### config.mk
export PLATFORM = ihp-sg13g2
export DESIGN_NAME = qeciphy_link_ctrl_ml
export DESIGN_NICKNAME = d
export VERILOG_FILES = /design/src/rtl/qeciphy_link_ctrl_ml.sv
export SDC_FILE = /design/constraint.sdc
export NUM_CORES = 1
export LEC_CHECK = 0
export BUFFER_PORTS_ARGS = -buffer_cell sg13g2_buf_4
export CAP_MARGIN = 20
export CORE_MARGIN = 20
export CORE_UTILIZATION = 35
export CTS_CLUSTER_DIAMETER = 50
export CTS_CLUSTER_SIZE = 6
export DETAILED_ROUTE_END_ITERATION = 6
export PLACE_DENSITY = 0.63
export SYNTH_ARGS = -nofsm -noshare
export SYNTH_HDL_FRONTEND = slang
export SYNTH_SLANG_ARGS = --single-unit
export TNS_END_PERCENT = 5
### constraint.sdc
create_clock -name clk_i -period 1.6 [get_ports clk_i]
set_input_delay 0.24 -clock clk_i [delete_from_list [all_inputs] [get_ports clk_i]]
set_output_delay 0.24 -clock clk_i [all_outputs]
set_load 0.02 [all_outputs]
### src/rtl/qeciphy_link_ctrl_ml.sv
// Multi-lane link bring-up controller: sequences bonded SERDES lanes from reset to READY,
// with per-phase timeouts, bounded retraining and a sticky fatal state.
module qeciphy_link_ctrl_ml #(
  parameter int NUM_LANES      = 4,
  parameter int TIMEOUT_CYCLES = 65536,
  parameter int MAX_RETRIES    = 3,
  parameter int RETRAIN_HOLD   = 16
) (
  input  logic                 clk_i,
  input  logic                 rst_i,
  input  logic                 reset_done_i,
  input  logic [NUM_LANES-1:0] lane_aligned_i,
  input  logic [NUM_LANES-1:0] lane_rx_ready_i,
  input  logic                 remote_rx_ready_i,
  input  logic                 fault_fatal_i,
  output logic                 link_ready_o,
  output logic                 fault_fatal_o,
  output logic [3:0]           status_o,
  output logic                 tx_link_enable_o,
  output logic                 rx_enable_o,
  output logic                 tx_data_enable_o,
  output logic [3:0]           retry_count_o,
  output logic                 timeout_o
);

  // Status codes reported on status_o
  localparam logic [3:0] STAT_RESET          = 4'd0;
  localparam logic [3:0] STAT_WAIT_FOR_RESET = 4'd1;
  localparam logic [3:0] STAT_LINK_TRAINING  = 4'd2;
  localparam logic [3:0] STAT_RX_LOCKED      = 4'd3;
  localparam logic [3:0] STAT_LINK_READY     = 4'd4;
  localparam logic [3:0] STAT_FAULT_FATAL    = 4'd5;

  // One counter serves both the wait-state timeouts and the retrain hold
  localparam int CNT_MAX = (TIMEOUT_CYCLES > RETRAIN_HOLD) ? TIMEOUT_CYCLES : RETRAIN_HOLD;
  localparam int CNT_W   = (CNT_MAX > 2) ? $clog2(CNT_MAX) : 1;
  localparam logic [CNT_W-1:0] TMO_LAST  = CNT_W'(TIMEOUT_CYCLES - 1);
  localparam logic [CNT_W-1:0] HOLD_LAST = CNT_W'(RETRAIN_HOLD - 1);
  localparam logic [3:0]       RETRY_MAX = 4'(MAX_RETRIES);

  typedef enum logic [3:0] {
    S_RESET           = 4'd0,
    S_WAIT_RESET_DONE = 4'd1,
    S_TX_LINK_ENABLE  = 4'd2,
    S_WAIT_ALIGN      = 4'd3,
    S_RX_ENABLE       = 4'd4,
    S_WAIT_RX_LOCKED  = 4'd5,
    S_WAIT_REMOTE     = 4'd6,
    S_TX_DATA_ENABLE  = 4'd7,
    S_READY           = 4'd8,
    S_RETRAIN         = 4'd9,
    S_FAULT_FATAL     = 4'd10
  } state_t;

  state_t           state_q, state_d;
  logic [CNT_W-1:0] cnt_q, cnt_d;
  logic [3:0]       retry_q, retry_d;
  logic             timeout_q, timeout_d;

  logic all_aligned, all_locked, expired, retry_event, counting;

  always_comb begin
    all_aligned = &lane_aligned_i;
    all_locked  = &lane_rx_ready_i;
    expired     = (cnt_q == TMO_LAST);
    state_d     = state_q;
    retry_d     = retry_q;
    timeout_d   = 1'b0;
    retry_event = 1'b0;

    case (state_q)
      S_RESET:           state_d = S_WAIT_RESET_DONE;
      S_WAIT_RESET_DONE: if (reset_done_i) state_d = S_TX_LINK_ENABLE;
      S_TX_LINK_ENABLE:  state_d = S_WAIT_ALIGN;
      S_WAIT_ALIGN: begin
        if (all_aligned) begin
          state_d = S_RX_ENABLE;
        end else if (expired) begin
          timeout_d   = 1'b1;
          retry_event = 1'b1;
        end
      end
      S_RX_ENABLE:       state_d = S_WAIT_RX_LOCKED;
      S_WAIT_RX_LOCKED: begin
        if (all_locked) begin
          state_d = S_WAIT_REMOTE;
        end else if (expired) begin
          timeout_d   = 1'b1;
          retry_event = 1'b1;
        end
      end
      S_WAIT_REMOTE: begin
        if (remote_rx_ready_i && all_locked) begin
          state_d = S_TX_DATA_ENABLE;
        end else if (expired) begin
          timeout_d   = 1'b1;
          retry_event = 1'b1;
        end
      end
      S_TX_DATA_ENABLE: begin
        state_d = S_READY;
        retry_d = 4'd0;
      end
      S_READY:           if (!(all_aligned && all_locked)) retry_event = 1'b1;
      S_RETRAIN:         if (cnt_q == HOLD_LAST) state_d = S_TX_LINK_ENABLE;
      S_FAULT_FATAL:     state_d = S_FAULT_FATAL;
      default:           state_d = S_RESET;
    endcase

    // Retry budget exhausted: the event becomes fatal and the count is left as-is
    if (retry_event) begin
      if (retry_q < RETRY_MAX) begin
        retry_d = retry_q + 4'd1;
        state_d = S_RETRAIN;
      end else begin
        state_d = S_FAULT_FATAL;
      end
    end

    // External fatal overrides whatever the FSM decided this cycle
    if (fault_fatal_i) begin
      state_d   = S_FAULT_FATAL;
      retry_d   = retry_q;
      timeout_d = 1'b0;
    end

    counting = (state_q == S_WAIT_ALIGN) || (state_q == S_WAIT_RX_LOCKED) ||
               (state_q == S_WAIT_REMOTE) || (state_q == S_RETRAIN);
    if (state_d != state_q || !counting) cnt_d = '0;
    else                                 cnt_d = cnt_q + CNT_W'(1);
  end

  always_ff @(posedge clk_i) begin
    if (rst_i) begin
      state_q   <= S_RESET;
      cnt_q     <= '0;
      retry_q   <= 4'd0;
      timeout_q <= 1'b0;
    end else begin
      state_q   <= state_d;
      cnt_q     <= cnt_d;
      retry_q   <= retry_d;
      timeout_q <= timeout_d;
    end
  end

  always_comb begin
    link_ready_o     = 1'b0;
    fault_fatal_o    = 1'b0;
    tx_link_enable_o = 1'b0;
    rx_enable_o      = 1'b0;
    tx_data_enable_o = 1'b0;
    status_o         = STAT_RESET;
    case (state_q)
      S_WAIT_RESET_DONE: status_o = STAT_WAIT_FOR_RESET;
      S_TX_LINK_ENABLE, S_WAIT_ALIGN: begin
        tx_link_enable_o = 1'b1;
        status_o         = STAT_LINK_TRAINING;
      end
      S_RX_ENABLE, S_WAIT_RX_LOCKED: begin
        tx_link_enable_o = 1'b1;
        rx_enable_o      = 1'b1;
        status_o         = STAT_LINK_TRAINING;
      end
      S_WAIT_REMOTE: begin
        tx_link_enable_o = 1'b1;
        rx_enable_o      = 1'b1;
        status_o         = STAT_RX_LOCKED;
      end
      S_TX_DATA_ENABLE: begin
        tx_link_enable_o = 1'b1;
        rx_enable_o      = 1'b1;
        tx_data_enable_o = 1'b1;
        status_o         = STAT_RX_LOCKED;
      end
      S_READY: begin
        tx_link_enable_o = 1'b1;
        rx_enable_o      = 1'b1;
        tx_data_enable_o = 1'b1;
        link_ready_o     = 1'b1;
        status_o         = STAT_LINK_READY;
      end
      S_RETRAIN:         status_o = STAT_LINK_TRAINING;
      S_FAULT_FATAL: begin
        fault_fatal_o = 1'b1;
        status_o      = STAT_FAULT_FATAL;
      end
      default:           status_o = STAT_RESET;
    endcase
  end

  assign retry_count_o = retry_q;
  assign timeout_o     = timeout_q;

endmodule

[Word-level counts from Yosys, hierarchy flattened]
Cells that the tools add are included.
Storage, ports and cells
  bits in registers: 25
  output and inout bits: 14
  logic and storage cells: 62
Cells by class
  $add $sub $neg: 2
  magnitude comparators: 1
  equal/unequal tests: 13
  muxes and demuxes: 25
  reduce and logical (&&, ||, !) cells: 17
Operator list (count)
  4-bit case mux with 11 select lines: 1
  4-bit two-way mux: 10
  16-bit by 1-bit adder with 16-bit output, second input constant: 1
  16-bit == test, second input constant: 1
  16-bit by 4-bit == test with 1-bit output, second input constant: 1
  4-bit by 3-bit == test with 1-bit output, second input constant: 4
  3-bit case mux with 5 select lines: 1
  4-bit == test, second input constant: 3
  1-bit two-way mux: 10
  5-bit OR reduction: 2
  4-bit by 2-bit == test with 1-bit output, second input constant: 2
  4-bit AND reduction: 2
  2-bit OR reduction: 4
  7-bit OR reduction: 1
  4-bit by 1-bit adder with 4-bit output, second input constant: 1
  4-bit by 1-bit == test with 1-bit output, second input constant: 1
  4-bit zero test: 1
  1-bit logical OR: 4
  4-bit by 2-bit less-than comparator with 1-bit output, second input constant: 1
  4-bit != test: 1
  1-bit case mux with 4 select lines: 1
  1-bit case mux with 3 select lines: 1
  1-bit logical AND: 2
  2-bit two-way mux: 1
  1-bit zero test: 1

[Logic depth before layout (Yosys ltp)]
Gate-level depths: netlist (run 1).
  depth in word-level cells: 9
  depth in mapped cells: 10
  depth with buffers taken out: 7

[Worst setup path before layout (run 1)]
Ideal clock, no wire load.
  path type: input port to flip-flop
  start: in lane_rx_ready_i[1]
  end: reg cnt_q[9]
  setup time: 0.116 ns
  arrival time: 1.426 ns
  data required time: 1.484 ns
  slack: 0.058 ns
  cell stages on the path: 10
  buffers on the path: 3
  cells stage by stage: and4_1 buf_1 nor3_1 o21ai_1 a21o_2 mux2_1 a221oi_1 buf_2 buf_8 and2_1
Between the ends
  cells in the longest elaborated chain, start to end: 9
  elaborated cells between the ends (all ways): 15
  classes of those cells: eq/ne: 1; mux: 9; reduce/logical: 5
Ends and longest elaborated chain
  from (decl): RTL line 13  | input logic [NUM_LANES-1:0] lane_rx_ready_i,
  4-bit AND reduction (*): RTL line 64  | all_locked = &lane_rx_ready_i;
  1-bit logical AND (on tied branches): RTL line 93, 104
  4-bit two-way mux, or another cell as far along: RTL line 93  | if (remote_rx_ready_i && all_locked) begin
  4-bit case mux with 11 select lines / 1-bit case mux with 4 select lines (equally long branches): RTL line 71  | case (state_q)
  4-bit two-way mux (*): RTL line 111  | if (retry_event) begin
  4-bit two-way mux (*): RTL line 121  | if (fault_fatal_i) begin
  4-bit != test (*): RTL line 129  | if (state_d != state_q || !counting) cnt_d = '0;
  1-bit logical OR (*): RTL line 129
  2-bit OR reduction (no source line) (*)
  to (signal assigned): RTL line 141  | cnt_q <= cnt_d;
  to (decl): RTL line 56  | logic [CNT_W-1:0] cnt_q, cnt_d;
Mark *: on every way between the ends. The rest lies on a longest branch, timed or not.
A chain may end at the register's enable or synchronous reset.

[Worst setup path in the final report (run 1)]
  start: reg cnt_q[4]
  end: reg cnt_q[0]
Between the ends
  cells in the longest elaborated chain, start to end: 9
  elaborated cells between the ends (all ways): 14
  classes of those cells: eq/ne: 3; mux: 9; reduce/logical: 2
Ends and longest elaborated chain
  16-bit == test: RTL line 65  | expired = (cnt_q == TMO_LAST);
  1-bit two-way mux: RTL line 78, 87, 95
  1-bit two-way mux (on tied branches): RTL line 93, 76, 85
  1-bit case mux with 4 select lines: RTL line 71
  4-bit two-way mux (*): RTL line 111
  4-bit two-way mux (*): RTL line 121
  4-bit != test (*): RTL line 129
  1-bit logical OR (*): RTL line 129
  2-bit OR reduction (no source line) (*)
Marked as above.

==> metrics.txt, run 1 <==
status complete, but fails checks; share of cells above drive strength 1 16.78%; TritonCTS buffer count 5; Worst Path Arrival 1.68 ns; Final Slew Violations 0; Overflow after GRT 0; synthesized area 2916 µm²; routed wire length 5817 µm; sequential cell area fraction in the yosys report 42.01%; Register Area 1236 µm²; total leakage power 263.8 nW; routability cong. 0.4921; Syn. warnings 1; FILL cells 498; Clock Latency Late Sink 0.19 ns; num ports 27; top cell type's share of synthesized area 42.01%; clk slew on worst S/H paths 0.05 ns; Rows 23; leading area contributor after synthesis dfrbpq_1; DRT Pass-1 Iters 4; Distinct cells, synth 30; failing checks negative setup slack; maximum VDD drop 4.213 mV; antenna violations before repair 0; Routed Antenna Nets 0; Syn Inst Count 196; Area growth, synth to finish 33.23%; worst clock skew 0.003209 ns; crit share post-route 100.6%; number of remaining DRC errors 0; Fmax 621.3 MHz; Metal3 usage 6.661%; dpl hpwl 4700 µm; Setup Total Neg Slack -0.009532 ns; H-tree depth 2; critical path type register to register; die area 17230 µm²; Core ar. 7887 µm²; Finished Core Util 49.25%; nets 310; Rel. slew slack 91.61%; top post-synthesis cells by area dfrbpq_1 42%, and2_1 6.2%, nor2_1 5.5%, xor2_1 4.0%, xnor2_1 3.5%; DR vias 1585; largest net degree at the start of global routing 9; hold buffer count at CTS 0; n_diodes 0; post-synthesis area per instance 14.88 µm²; pwr dens 323.1 nW/µm²; worst slack, placed -0.07731 ns; CP Launch Type register; Total GRT Usage 4.673%; Critical Path RT 1.67 ns; max-fanout violation count 0; Well Taps 0; routing usage on Metal2 12.83%; Critical Path End Type register; Initial Utilization 36.97%; Multi-input gate area 1548 µm²; wire per inst 19.52 µm; die span in y 131.3 µm; RSZ-0062 raised after global routing yes; busiest grt layer Metal2; Final WS setup -0.009532 ns; Max Cap Violations 0; Tightest Hold Check Type input port to register; Critical Path Fanout Max 8; DP Area 3674 µm²; clock sinks 25; Initial DRC Count 117; vias in the first global route 1575; first-pass GRT wire length 9194 µm; Via density 5.319; post-route cell area 3885 µm²; synthesis-stage register bit count 25; Metal4 Use GR 0%; CTS root buffer buf_4; fin crit period 1.610 ns; CTS tree done; die width 131.3 µm; IO Port Bufs 25; setup violators final 1; Final Hold Viols 0; Max Buffers Root-to-Sink 2; worst-margin pin slew 0.2104 ns
-- cell families after synthesis --
| logic type | share of synthesized area, % |
|---|---|
| AND/OR/NAND/NOR | 31.99 |
| AO/OA/AOI/OAI | 10.89 |
| flip-flops | 42.01 |
| buffers and inverters | 5.912 |
| XOR/XNOR | 7.468 |
| multiplexers | 1.245 |
| other | 0.4978 |
-- power by group --
part | internal (mW) | switching [mW]
Sequential | 0.851 | 0.00702
Clock | 0.121 | 0.133
Combinational | 0.0688 | 0.0748
Total | 1.04 | 0.214
-- cells in the mapped netlist --
library cell	instances
a21o_1	2
a21o_2	1
a21oi_1	8
a221oi_1	5
a22oi_1	3
and2_1	20
and4_1	3
buf_1	6
buf_2	1
buf_8	3
dfrbpq_1	25
inv_1	9
mux2_1	2
nand2_1	13
nand2b_1	7
nand3_1	6
nand3b_1	1
nand4_1	7
nor2_1	22
nor2b_1	7
nor3_1	6
nor3_2	1
nor4_1	5
nor4_2	1
o21ai_1	11
or2_1	4
tiehi	1
tielo	1
xnor2_1	7
xor2_1	8
-- area by class of cell --
cell class / count / area share [%]
multi-input cells: 150 / 39.84
flip-flops and latches: 25 / 31.81
repair buffers: 80 / 19.94
tie cells: 26 / 4.858
clock buffers: 5 / 1.868
inverters: 9 / 1.261
clock inverters: 3 / 0.4204
-- worst paths after layout --
check	startpoint	endpoint	slack [ns]	cells after the start
worst min register to register	retry_count_o[3]	retry_count_o[3]	0.29	1
worst max-delay path	cnt_q[4]	cnt_q[0]	-0.01	9
worst max register to register	cnt_q[4]	cnt_q[0]	-0.01	9
worst min-delay path	rst_i	retry_count_o[1]	0.19	2
-- routing by layer --
layer / vias up / wire [µm]
Metal5: - / 0
Metal1: 867 / -
Metal3: 44 / 2281
Metal4: 0 / 278
Metal2: 674 / 3257
-- critical path, stage by stage, from the launching register on --
cell      delay (ns)
dfrbpq_1        0.19
buf_2           0.11
nor4_2          0.15
nand4_1         0.21
a22oi_1         0.14
o21ai_1         0.07
mux2_1          0.14
a221oi_1        0.20
buf_2           0.17
nor2b_1         0.10
-- placed cells by master (no fill, tap or decap) --
| cell type | n |
|---|---|
| a21oi_1 | 8 |
| nor3_1 | 6 |
| a21o_1 | 2 |
| nand3b_1 | 1 |
| mux2_1 | 2 |
| or2_1 | 4 |
| nor3_2 | 1 |
| dfrbpq_2 | 6 |
| a22oi_1 | 3 |
| nor4_1 | 1 |
| a21o_2 | 1 |
| dfrbpq_1 | 19 |
| buf_2 | 7 |
| and4_1 | 3 |
| nor4_2 | 5 |
| o21ai_1 | 11 |
| buf_1 | 48 |
| nand4_1 | 7 |
| and2_1 | 20 |
| nand3_1 | 6 |
| inv_1 | 12 |
| nand2b_1 | 7 |
| nand2_1 | 13 |
| xnor2_1 | 7 |
| buf_4 | 30 |
| tiehi | 25 |
| nor2_1 | 22 |
| nor2b_1 | 7 |
| xor2_1 | 8 |
| tielo | 1 |
| a221oi_1 | 5 |
-- metrics by stage --
| stage | cells | power (mW) | hold slack [ns] |
|---|---|---|---|
| final | 298 | 1.255 | 0.1907 |
| after global routing | 298 | 1.306 | 0.1822 |
| after CTS | 293 | 1.267 | 0.1862 |
| after detailed placement | 282 | 1.011 | 0.2836 |
| after global placement | 282 | 1.010 | 0.2815 |
| after floorplan | 220 | 0.9528 | 0.2720 |
-- repair_timing --
action,in CTS,in global routing
setup endpoints to repair,15,15
pin swaps,6,9
cloned,0,0
gates resized for setup,3,10
setup buffers,3,5
-- state kept, by name, summed over array words and instances, names as in the netlist --
register,count
cnt_q,16
state_q,4
retry_count_o,4
timeout_o,1
No activity file was read; power rests on OpenSTA's default activity.
==> run 2: changes to the inputs <==
==> constraint.sdc (replaced) <==
create_clock -name clk_i -period 1.6 [get_ports clk_i]
set_input_delay 0.32 -clock clk_i [delete_from_list [all_inputs] [get_ports clk_i]]
set_output_delay 0.32 -clock clk_i [all_outputs]
set_load 0.02 [all_outputs]
==> metrics.txt, run 2 (synthesis results as in run 1) <==
Largest register FFs 16; status complete, no violations; clock sinks 25; Core ar. 7887 µm²; crit share post-route 96.12%; die area 17230 µm²; share of cells above drive strength 1 18.67%; IO Port Bufs 25; clk slew on worst S/H paths 0.05 ns; Final Slew Violations 0; CP Launch Type register; routability cong. 0.4880; Critical Path Fanout Max 8; vias in the first global route 1475; largest net degree at the start of global routing 9; Clock Latency Late Sink 0.20 ns; Routed Antenna Nets 0; Worst Path Arrival 1.62 ns; TritonCTS buffer count 5; most common cell after layout, fill and taps aside buf_1; pwr dens 326.8 nW/µm²; Well Taps 0; Max Used Layer Metal4; Final Hold Viols 0; Total GRT Usage 4.516%; worst clock skew 0.005076 ns; Tightest Hold Check Type input port to register; placed cells 276; DR vias 1609; Metal4 Routed Length 175 µm; Metal2 WL 3128 µm; Initial DRC Count 94; DP Area 3640 µm²; total leakage power 265.4 nW; commonest cells after routing, fill and taps aside 51 x buf_1, 31 x buf_4, 25 x tiehi; CTS tree done; Initial Utilization 36.97%; Critical Path Max Stage Delay 0.27 ns; setup violators final 0; number of remaining DRC errors 0; CP Buf/Inv Count 1; nets 312; Biggest register cnt_q; first-pass GRT wire length 8848 µm; CP cell instances nand2b_1, nor3_1, o21ai_1, a21o_2, mux2_1, a221oi_1, buf_2, and2_1; RSZ-0062 raised after global routing yes; CTS root buffer buf_4; Pwr Total 1.268 mW; Finished Core Util 49.21%; n_diodes 0; fin crit period 1.538 ns; maximum VDD drop 2.181 mV; antenna violations before repair 0; Critical Path End Type register; Fin Hold WS 0.2747 ns; hold buffer count at CTS 0; die span in y 131.3 µm; dpl hpwl 4577 µm; Rel. slew slack 92.02%; Max Buffers Root-to-Sink 2; Final WS setup 0.06213 ns; Via density 5.363; post-route cell area 3881 µm²; num ports 27; max-fanout violation count 0; Critical Path RT 1.68 ns; routed wire length 5792 µm; FILL cells 490; worst-margin pin slew 0.2002 ns; Critical-path top delay cell dfrbpq_1; critical path type register to register; Post-Layout Cell Count 300; worst slack, placed -0.1262 ns; Fmax 650.3 MHz; die width 131.3 µm; Max Cap Violations 0; CP top delay family compound AO/OA/AOI/OAI gates; DRT Pass-1 Iters 4; Metal3 WL post-DR 2488 µm; Area growth, synth to finish 33.11%; wire per inst 19.31 µm; H-tree depth 2; Setup Total Neg Slack 0 ns; Rows 23; Overflow after GRT 0
==> run 2: cell types whose count changed in the layout (fill, tap and decap cells not counted), sizes merged <==
cell and change:
buf +2
==> run 2: final timing paths <==
| check | from | end | slack [ns] | cells past startpoint |
|---|---|---|---|---|
| worst max-delay path | state_q[0] | cnt_q[7] | 0.06 | 8 |
| worst min-delay path | rst_i | state_q[3] | 0.27 | 2 |
| worst max register to register | state_q[0] | cnt_q[7] | 0.06 | 8 |
| worst min register to register | retry_count_o[3] | retry_count_o[3] | 0.29 | 1 |
==> run 2: repair_timing <==
| action | CTS | global route |
|---|---|---|
| cloned | 0 | 0 |
| pin swaps | 3 | 11 |
| endpoints found under the hold margin | 0 | 0 |
| setup buffers | 1 | 15 |
| endpoints found under the setup margin | 7 | 16 |
| resized for setup | 3 | 16 |
==> run 2: final cells by class <==
class | instances | area (µm²) | share of cell area (%)
sequential | 25 | 1254 | 32.30
clock inverter | 3 | 16.33 | 0.4208
tie | 26 | 188.7 | 4.862
timing repair buffer | 82 | 792.9 | 20.43
clock buffer | 5 | 72.58 | 1.870
multi-input combinational | 150 | 1508 | 38.85
inverter | 9 | 48.99 | 1.262
==> run 2: power breakdown <==
part           internal (mW)  switching [mW]
Clock                  0.121           0.139
Sequential             0.852         0.00731
Combinational         0.0732          0.0747
Total                   1.05           0.222
==> run 2: worst reg2reg max path, stage by stage (launching register included) <==
cell and delay (ns):
dfrbpq_1 0.27, nand2b_1 0.14, nor3_1 0.13, o21ai_1 0.10, a21o_2 0.18, mux2_1 0.14, a221oi_1 0.20, buf_2 0.17
and2_1 0.11
==> run 2: per-layer routing <==
layer | up-vias | track usage [%]
Metal1 | 864 | -
Metal2 | 703 | 11.23
Metal3 | 42 | 7.313
Metal4 | 0 | 0
Metal5 | - | 0
==> run 3: changes to the inputs <==
--- a/config.mk
+++ b/config.mk
@@ -5,14 +5,16 @@
 export SDC_FILE = /design/constraint.sdc
 export NUM_CORES = 1
 export LEC_CHECK = 0
+export ABC_CLOCK_PERIOD_IN_PS = 1950
 export BUFFER_PORTS_ARGS = -buffer_cell sg13g2_buf_4
 export CAP_MARGIN = 20
 export CORE_MARGIN = 20
 export CORE_UTILIZATION = 35
+export CTS_BUF_LIST = sg13g2_buf_8 sg13g2_buf_16
 export CTS_CLUSTER_DIAMETER = 50
 export CTS_CLUSTER_SIZE = 6
 export DETAILED_ROUTE_END_ITERATION = 6
-export PLACE_DENSITY = 0.63
+export PLACE_DENSITY = 0.61
 export SYNTH_ARGS = -nofsm -noshare
 export SYNTH_HDL_FRONTEND = slang
 export SYNTH_SLANG_ARGS = --single-unit
==> constraint.sdc (replaced) <==
create_clock -name clk_i -period 1.95 [get_ports clk_i]
set_input_delay 0.39 -clock clk_i [delete_from_list [all_inputs] [get_ports clk_i]]
set_output_delay 0.39 -clock clk_i [all_outputs]
set_load 0.02 [all_outputs]
==> metrics.txt, run 3 (synthesis results as in run 1) <==
hold buffer count at CTS 0; TritonCTS buffer count 5; crit share post-route 89.76%; Initial Utilization 36.97%; wire per inst 20.15 µm; worst setup path startpoint lane_rx_ready_i[1]; worst-margin pin slew 0.2262 ns; CP Launch Type input port; CTS root buffer buf_8; CP cell instances buf_4, and4_1, nor3_1, o21ai_1, a21o_2, mux2_1, a221oi_1, buf_1, and2_1; worst slack, placed 0.03657 ns; Largest register FFs 16; Critical Path Fanout Max 8; critical path type input port to register; Rel. slew slack 90.98%; Critical Path RT 1.98 ns; number of remaining DRC errors 0; Well Taps 0; Clock Latency Late Sink 0.14 ns; Routed Antenna Nets 0; clk slew on worst S/H paths 0.03 ns; CTS-repair resized insts 0; reg2reg end cnt_q[9]; Final Hold Viols 0; Worst Path Arrival 1.78 ns; Initial DRC Count 64; post-route cell area 3544 µm²; CTS tree done; commonest cells after routing, fill and taps aside 25 x dfrbpq_1, 25 x tiehi, 25 x buf_4; Via density 5.575; Fin Hold WS 0.2924 ns; Max Cap Violations 0; Overflow after GRT 0; share of cells above drive strength 1 12.99%; dpl hpwl 4208 µm; Critical Path End cnt_q[9]; Tightest Hold Check Type register to register; DP Area 3409 µm²; Core ar. 7887 µm²; Final Slew Violations 0; worst clock skew 0.002205 ns; Area growth, synth to finish 21.53%; die span in y 131.3 µm; Crit Reg-Reg Startpoint cnt_q[11]; Final WS setup 0.1998 ns; Max Buffers Root-to-Sink 2; worst reg2reg setup slack 0.23 ns; H-tree depth 2; largest net degree at the start of global routing 9; placed cells 246; Biggest register cnt_q; Register-to-Register Path Depth 8; die area 17230 µm²; Total GRT Usage 4.270%; Critical Path Max Stage Delay 0.23 ns; total leakage power 282.7 nW; first-pass GRT wire length 8532 µm; routability cong. 0.4862; IO Port Bufs 25; postcts setup bufs 0; setup violators final 0; Post-Layout Cell Count 254; Critical Path End Type register; fin crit period 1.750 ns; vias in the first global route 1459; Pwr Total 1.137 mW; DR vias 1416; Setup Total Neg Slack 0 ns; Critical-path top delay cell and4_1; DRT Pass-1 Iters 4; routed wire length 5117 µm; nets 266; pwr dens 320.8 nW/µm²; clock sinks 25; maximum VDD drop 2.900 mV; HP Start retry_count_o[2]; num ports 27; antenna violations before repair 0; n_diodes 0; max-fanout violation count 0; die width 131.3 µm; status complete, no violations; Rows 23; Fmax 571.4 MHz; Finished Core Util 44.93%; RSZ-0062 raised after global routing no
run 3: changes by cell type in the layout (fill, tap and decap cells not counted), moves of 5 or more:
cell	before	now
buf_1	51	11
dfrbpq_1	9	25
buf_4	31	25
buf_8	0	5
dfrbpq_2	16	0
buf_2	5	0
run 3: worst min path at each step:
stage                       endpoint  slack (ns)  depth (start not counted)
CTS                 retry_count_o[3]        0.30                          1
global route        retry_count_o[2]        0.31                          1
finish              retry_count_o[2]        0.29                          1
detailed placement  retry_count_o[2]        0.29                          1
floorplan                   cnt_q[0]        0.27                          1
global placement    retry_count_o[3]        0.28                          1
run 3: worst max-delay path: cells and delay by family:
kind / cells / cell delay (ns)
AOI/OAI and AO/OA: 3 / 0.54
and+or+nand+nor: 3 / 0.40
buffers and inverters: 2 / 0.25
muxes: 1 / 0.18
run 3: layout make-up:
type / instances / area, µm²
timing repair buffer: 36 / 442.7
fill: 509 / 4344
tie: 26 / 188.7
clock buffer: 5 / 117.9
sequential: 25 / 1225
clock inverter: 3 / 16.33
inverter: 9 / 48.99
multi-input combinational: 150 / 1504
run 3: power by group:
part / total (mW) / switching [mW] / internal, mW
Sequential: 0.705 / 0.00416 / 0.700
Combinational: 0.110 / 0.0592 / 0.0510
Clock: 0.322 / 0.128 / 0.194
run 3: routing by layer:
metal | global-route usage, % | routed length (µm) | part of all wire [%]
Metal2 | 10.55 | 2808 | 55
Metal3 | 6.967 | 2295 | 45
Metal4 | 0 | 13 | 0.25
Metal5 | 0 | 0 | 0
